`config.mk`:
```
export PLATFORM = ihp-sg13g2
export DESIGN_NAME = spi_secondary
export DESIGN_NICKNAME = d
export VERILOG_FILES = /design/src/rtl/spi_pkg.sv /design/src/rtl/spi_pin_sync.sv /design/src/rtl/spi_secondary.sv
export SDC_FILE = /design/constraint.sdc
export NUM_CORES = 1
export LEC_CHECK = 0
export BUFFER_PORTS_ARGS = -buffer_cell sg13g2_buf_4
export CAP_MARGIN = 20
export CELL_PAD_IN_SITES_DETAIL_PLACEMENT = 0
export CELL_PAD_IN_SITES_GLOBAL_PLACEMENT = 2
export CORE_MARGIN = 20
export CORE_UTILIZATION = 44
export DETAILED_ROUTE_END_ITERATION = 8
export GPL_TIMING_DRIVEN = 0
export PLACE_DENSITY = 0.95
export SETUP_SLACK_MARGIN = 0.15
export SLEW_MARGIN = 20
export SYNTH_ARGS = -nofsm -noshare
export SYNTH_HDL_FRONTEND = slang
export SYNTH_SLANG_ARGS = --single-unit
```
`constraint.sdc`:
```
create_clock -name clk -period 3.6 [get_ports clk]
set_clock_uncertainty 0.05 [all_clocks]
set_input_delay 0.18 -clock clk [delete_from_list [all_inputs] [get_ports clk]]
set_output_delay 0.18 -clock clk [all_outputs]
set_load 0.03 [all_outputs]
```
`src/rtl/spi_pkg.sv`:
```
// Shared constants and state encoding for the SPI secondary block.
package spi_pkg;
    localparam int SPI_DWIDTH_DEF  = 8;
    localparam int SYNC_STAGES_DEF = 2;
    localparam logic [1:0] SPI_MODE0 = 2'b00;   // {CPOL, CPHA}

    typedef enum logic {
        ST_IDLE   = 1'b0,
        ST_ACTIVE = 1'b1
    } spi_state_e;
endpackage

```
`src/rtl/spi_pin_sync.sv`:
```
// Synchronises cs/sclk/mosi into the clk domain and derives cs/sclk edges.
module spi_pin_sync
    import spi_pkg::*;
#(
    parameter int SYNC_STAGES = SYNC_STAGES_DEF
) (
    input  logic clk,
    input  logic rst,
    input  logic cs,
    input  logic sclk,
    input  logic mosi,
    output logic cs_s,
    output logic sclk_s,
    output logic mosi_s,
    output logic cs_fall,
    output logic cs_rise,
    output logic sclk_rise,
    output logic sclk_fall
);
    // Bit order per stage: {mosi, sclk, cs}; idle is cs high, sclk low.
    localparam logic [2:0] PIN_IDLE = 3'b001;

    logic [SYNC_STAGES-1:0][2:0] sync_q, sync_d;
    logic [1:0]                  prev_q, prev_d;

    always_comb begin
        sync_d[0] = {mosi, sclk, cs};
        for (int i = 1; i < SYNC_STAGES; i++) sync_d[i] = sync_q[i-1];
        prev_d = sync_q[SYNC_STAGES-1][1:0];
    end

    always_ff @(posedge clk or posedge rst) begin
        if (rst) begin
            sync_q <= {SYNC_STAGES{PIN_IDLE}};
            prev_q <= PIN_IDLE[1:0];
        end else begin
            sync_q <= sync_d;
            prev_q <= prev_d;
        end
    end

    assign cs_s      = sync_q[SYNC_STAGES-1][0];
    assign sclk_s    = sync_q[SYNC_STAGES-1][1];
    assign mosi_s    = sync_q[SYNC_STAGES-1][2];
    assign cs_fall   =  prev_q[0] & ~cs_s;
    assign cs_rise   = ~prev_q[0] &  cs_s;
    assign sclk_rise = ~prev_q[1] &  sclk_s;
    assign sclk_fall =  prev_q[1] & ~sclk_s;
endmodule

```
`src/rtl/spi_secondary.sv`:
```
// SPI mode-0 secondary: oversampled pins, one-word TX buffer and RX holding register.
module spi_secondary
    import spi_pkg::*;
#(
    parameter int DWIDTH      = SPI_DWIDTH_DEF,
    parameter int SYNC_STAGES = SYNC_STAGES_DEF
) (
    input  logic              clk,
    input  logic              rst,
    input  logic              wr,
    input  logic              rd,
    input  logic [DWIDTH-1:0] din,
    output logic [DWIDTH-1:0] dout,
    output logic              done,
    output logic              rx_full,
    output logic              tx_empty,
    output logic              ovr,
    output logic              udr,
    output logic              busy,
    input  logic              cs,
    input  logic              sclk,
    input  logic              mosi,
    output logic              miso
);
    localparam int BW = (DWIDTH > 2) ? $clog2(DWIDTH) : 1;
    localparam logic [BW-1:0] LAST = BW'(DWIDTH - 1);

    logic cs_s, sclk_s, mosi_s, cs_fall, cs_rise, sclk_rise, sclk_fall;

    spi_pin_sync #(.SYNC_STAGES(SYNC_STAGES)) u_sync (
        .clk       (clk),
        .rst       (rst),
        .cs        (cs),
        .sclk      (sclk),
        .mosi      (mosi),
        .cs_s      (cs_s),
        .sclk_s    (sclk_s),
        .mosi_s    (mosi_s),
        .cs_fall   (cs_fall),
        .cs_rise   (cs_rise),
        .sclk_rise (sclk_rise),
        .sclk_fall (sclk_fall)
    );

    spi_state_e        state_q, state_d;
    logic [BW-1:0]     bit_cnt_q, bit_cnt_d;
    logic [DWIDTH-1:0] tx_sh_q, tx_sh_d, rx_sh_q, rx_sh_d;
    logic [DWIDTH-1:0] tx_buf_q, tx_buf_d, dout_q, dout_d;
    logic              tx_empty_q, tx_empty_d, rx_full_q, rx_full_d;
    logic              done_q, done_d, ovr_q, ovr_d, udr_q, udr_d, miso_q, miso_d;
    logic              reload;

    always_comb begin
        state_d    = state_q;
        bit_cnt_d  = bit_cnt_q;
        tx_sh_d    = tx_sh_q;
        rx_sh_d    = rx_sh_q;
        tx_buf_d   = tx_buf_q;
        dout_d     = dout_q;
        tx_empty_d = tx_empty_q;
        rx_full_d  = rx_full_q;
        miso_d     = miso_q;
        done_d     = 1'b0;
        ovr_d      = 1'b0;
        udr_d      = 1'b0;
        reload     = 1'b0;

        // A completion below overrides this clear, so rd never loses a fresh word.
        if (rd) rx_full_d = 1'b0;

        case (state_q)
            ST_IDLE: begin
                if (cs_fall) begin
                    state_d   = ST_ACTIVE;
                    bit_cnt_d = '0;
                    reload    = 1'b1;
                end
            end
            ST_ACTIVE: begin
                if (cs_rise) begin
                    state_d   = ST_IDLE;
                    bit_cnt_d = '0;
                    miso_d    = 1'b0;
                end else if (sclk_rise) begin
                    rx_sh_d = {rx_sh_q[DWIDTH-2:0], mosi_s};
                    if (bit_cnt_q == LAST) begin
                        dout_d    = rx_sh_d;
                        done_d    = 1'b1;
                        bit_cnt_d = '0;
                        rx_full_d = 1'b1;
                        ovr_d     = rx_full_q & ~rd;
                    end else begin
                        bit_cnt_d = bit_cnt_q + 1'b1;
                    end
                end else if (sclk_fall) begin
                    if (bit_cnt_q == '0) begin
                        reload = 1'b1;
                    end else begin
                        tx_sh_d = tx_sh_q << 1;
                        miso_d  = tx_sh_d[DWIDTH-1];
                    end
                end
            end
            default: state_d = ST_IDLE;
        endcase

        // Reload reads the old buffer; a same-cycle wr lands afterwards and stays buffered.
        if (reload) begin
            if (tx_empty_q) begin
                tx_sh_d = '0;
                udr_d   = 1'b1;
            end else begin
                tx_sh_d    = tx_buf_q;
                tx_empty_d = 1'b1;
            end
            miso_d = tx_sh_d[DWIDTH-1];
        end

        if (wr) begin
            tx_buf_d   = din;
            tx_empty_d = 1'b0;
        end
    end

    always_ff @(posedge clk or posedge rst) begin
        if (rst) begin
            state_q    <= ST_IDLE;
            bit_cnt_q  <= '0;
            tx_sh_q    <= '0;
            rx_sh_q    <= '0;
            tx_buf_q   <= '0;
            dout_q     <= '0;
            tx_empty_q <= 1'b1;
            rx_full_q  <= 1'b0;
            done_q     <= 1'b0;
            ovr_q      <= 1'b0;
            udr_q      <= 1'b0;
            miso_q     <= 1'b0;
        end else begin
            state_q    <= state_d;
            bit_cnt_q  <= bit_cnt_d;
            tx_sh_q    <= tx_sh_d;
            rx_sh_q    <= rx_sh_d;
            tx_buf_q   <= tx_buf_d;
            dout_q     <= dout_d;
            tx_empty_q <= tx_empty_d;
            rx_full_q  <= rx_full_d;
            done_q     <= done_d;
            ovr_q      <= ovr_d;
            udr_q      <= udr_d;
            miso_q     <= miso_d;
        end
    end

    assign dout     = dout_q;
    assign done     = done_q;
    assign rx_full  = rx_full_q;
    assign tx_empty = tx_empty_q;
    assign ovr      = ovr_q;
    assign udr      = udr_q;
    assign busy     = ~cs_s;
    assign miso     = miso_q;
endmodule

```
==> results.cfg <==
[detailed_routing]
drt_iter0_markers = 69
vias_per_cell = 5.97
num_vias = 1189
wl_um = 4950
remaining_drc_errors = 0
wl_per_cell_um = 24.9
ant_nets = 0
firstDrtPassIters = 4

[logic_synthesis]
ys_seq_elements = 48
synth.net_count = 161
synthTopCellsByCount = dfrbpq_1, mux2_1, and2_1, inv_1, mux2_2
mappedNetlistArea_sq_mm = 0.00362
yosysMostFrequentCell = dfrbpq_1
synth-compound-area-share_pct = 4.01
yosys.area_share.simple_pct = 9.08
ys_types = 24
synth-xor-area-share_pct = 0
synth_comb_area_leader = multiplexers
synthCells = 146
ys_warn_count = 1
synth.area.top_cells = dfrbpq_1, mux2_1, mux2_2
seq_area_frac_synth_pct = 65.0
ys.flop_type = dfrbpq_1
muxShareOfSynthArea_pct = 18.4
yosysTopAreaCellShare_pct = 65.0
yosys.area.top_type = dfrbpq_1
syn_avg_cell_area_sq_um = 24.8

[clocking]
clk_latency_ns = 0.23
htree_levels = 3
cts.sinks = 48
hold_buffers = 2
path_clk_slew_ns = 0.04
clock-root-buffer = buf_4
cts-root-to-sink-buffers = 2
cts_setup_buffers = 0
cts_resized = 0
cts_buffers = 9
cts_tree = done

[global_routing]
antenna_found_initial = 0
grt_util_metal3_pct = 7.05
busiest_layer = Metal2
grt_use_total_pct = 4.41
use_metal2_pct = 11.1
grt_pass1_wl_um = 8270
grt_pass1_vias = 1329
grtUsagemetal4_pct = 0
overflow = 0
grt_max_degree = 9

[floorplanning]
dieArea_sq_mm = 0.0171
coreArea_sq_mm = 0.00785
n_tap_cell = 0
rows = 23
initial_core_util_pct = 46.1
ioPinCount = 30
die_x_um = 131
die_h_um = 131

[placed_design]
place_congestion = 0.526
placed_cells = 188
dp_hpwl_um = 3870
port_buffers = 28
pre_cts_slack_ns = 2.10

[sta]
setup_viol = 0
hold_viol_final = 0
max_slew_margin_pct = 90.8
max_slew.worst_pin.slew_ns = 0.232
min_period_ns = 1.50
drv_fanout = 0
setup_tns_ns = 0
fin_crit_sh_pct = 41.7
fmax_ghz = 0.667
grt_setup_unrepaired = no
slew_violations = 0
worst_slack_ns = 2.10

[final_layout]
drive_gt1_share_pct = 24.1
area_growth_pct = 18.6
antenna_cells = 0
instances_no_fill = 199
finalNetCount = 216

[power_and_ir_drop]
powerDensity_mw_per_mm2 = 280
ir_drop_mv = 1.73
p_leak_nw = 254
total_power_mw = 1.20

[setup_path]
arrival_ns = 1.56
cp.required_ns = 3.66
cp-end-kind = flop
crit_path_max_fanout = 8
cp-start-kind = flop
rrSetupSlack_ns = 2.10
worstSetupPathType = flop to flop

[hold_path]
hp-class = input port to flop

[flow_run]
cap_violations = 0

[status]
status = complete, no violations
[metal layers]
metal / vias to the layer above / wire [um]
Metal1: 654 / -
Metal2: 528 / 2590
Metal3: 7 / 2310
Metal4: 0 / 47
Metal5: - / 0
[layout make-up]
cell class              count  area, sq um
plain buffers               6         83.5
flip-flops and latches     48         2350
multi-input cells          84         1140
fillers                   405         3560
inverters                   8         43.5
clock buffers               9          131
repair buffers             44          541
[layout by cell type (no fill, tap or decap), types with 3 or more instances in the layout]
master / Yosys / routed
nand2b_1: 4 / 4
buf_4: 1 / 38
inv_1: 8 / 8
a21o_1: 4 / 4
o21ai_1: 4 / 4
nand2_1: 5 / 5
and2_1: 8 / 8
nand3_1: 4 / 4
nor2_1: 3 / 3
nand4_1: 3 / 3
mux2_1: 29 / 29
dfrbpq_1: 48 / 48
mux2_2: 7 / 7
buf_1: 3 / 17
[worst max-delay path, cell delays in order, from the launching register on]
cell	delay, ns
dfrbpq_1	0.25
nand2b_1	0.16
and3_1	0.16
buf_8	0.09
and4_1	0.18
buf_8	0.08
buf_1	0.20
mux2_1	0.21
[where the power goes]
part           switching [mW]  internal [mW]  total (mW)
sequential             0.0359          0.830       0.866
combinational          0.0468         0.0907       0.138
clock                   0.105         0.0918       0.197
total                   0.188           1.01        1.20
[final timing paths]
kind	startpoint	end	cells past startpoint
setup / recovery	u_sync.cs_s	dout[1]	7
hold / removal	cs	u_sync.sync_d[3]	2
setup reg to reg	u_sync.cs_s	dout[1]	7
hold reg to reg	u_sync.sync_d[3]	u_sync.cs_s	0
max in group asynchronous	rst	dout[5]	5
min in group asynchronous	rst	rx_sh_q[2]	4
[state kept, by name (all words and copies together), names as in the netlist, 2 cells and up]
signal and count:
bit_cnt_q 3, dout 8, rx_sh_q 7, tx_buf_q 8, tx_sh_q 7, u_sync.prev_q 2, u_sync.sync_d 3
[cells by family (layout without fill, tap and decap cells)]
family	Yosys count	in the layout
buffers and inverters	14	67
and+or+nand+nor	35	35
DFF	48	48
muxes	36	36
AOI/OAI and AO/OA	13	13
[through the flow]
stage	instance area (sq um)	hold WS, ns	utilization (%)
2_1_floorplan	3620	0.134	-
3_3_place_gp	4020	0.134	51.3
3_5_place_dp	4130	0.134	52.6
4_1_cts	4290	0.0106	54.7
5_1_grt	4290	0.00310	54.7
6_report	4290	0.0204	54.7
No activity file was read; power rests on OpenSTA's default activity.
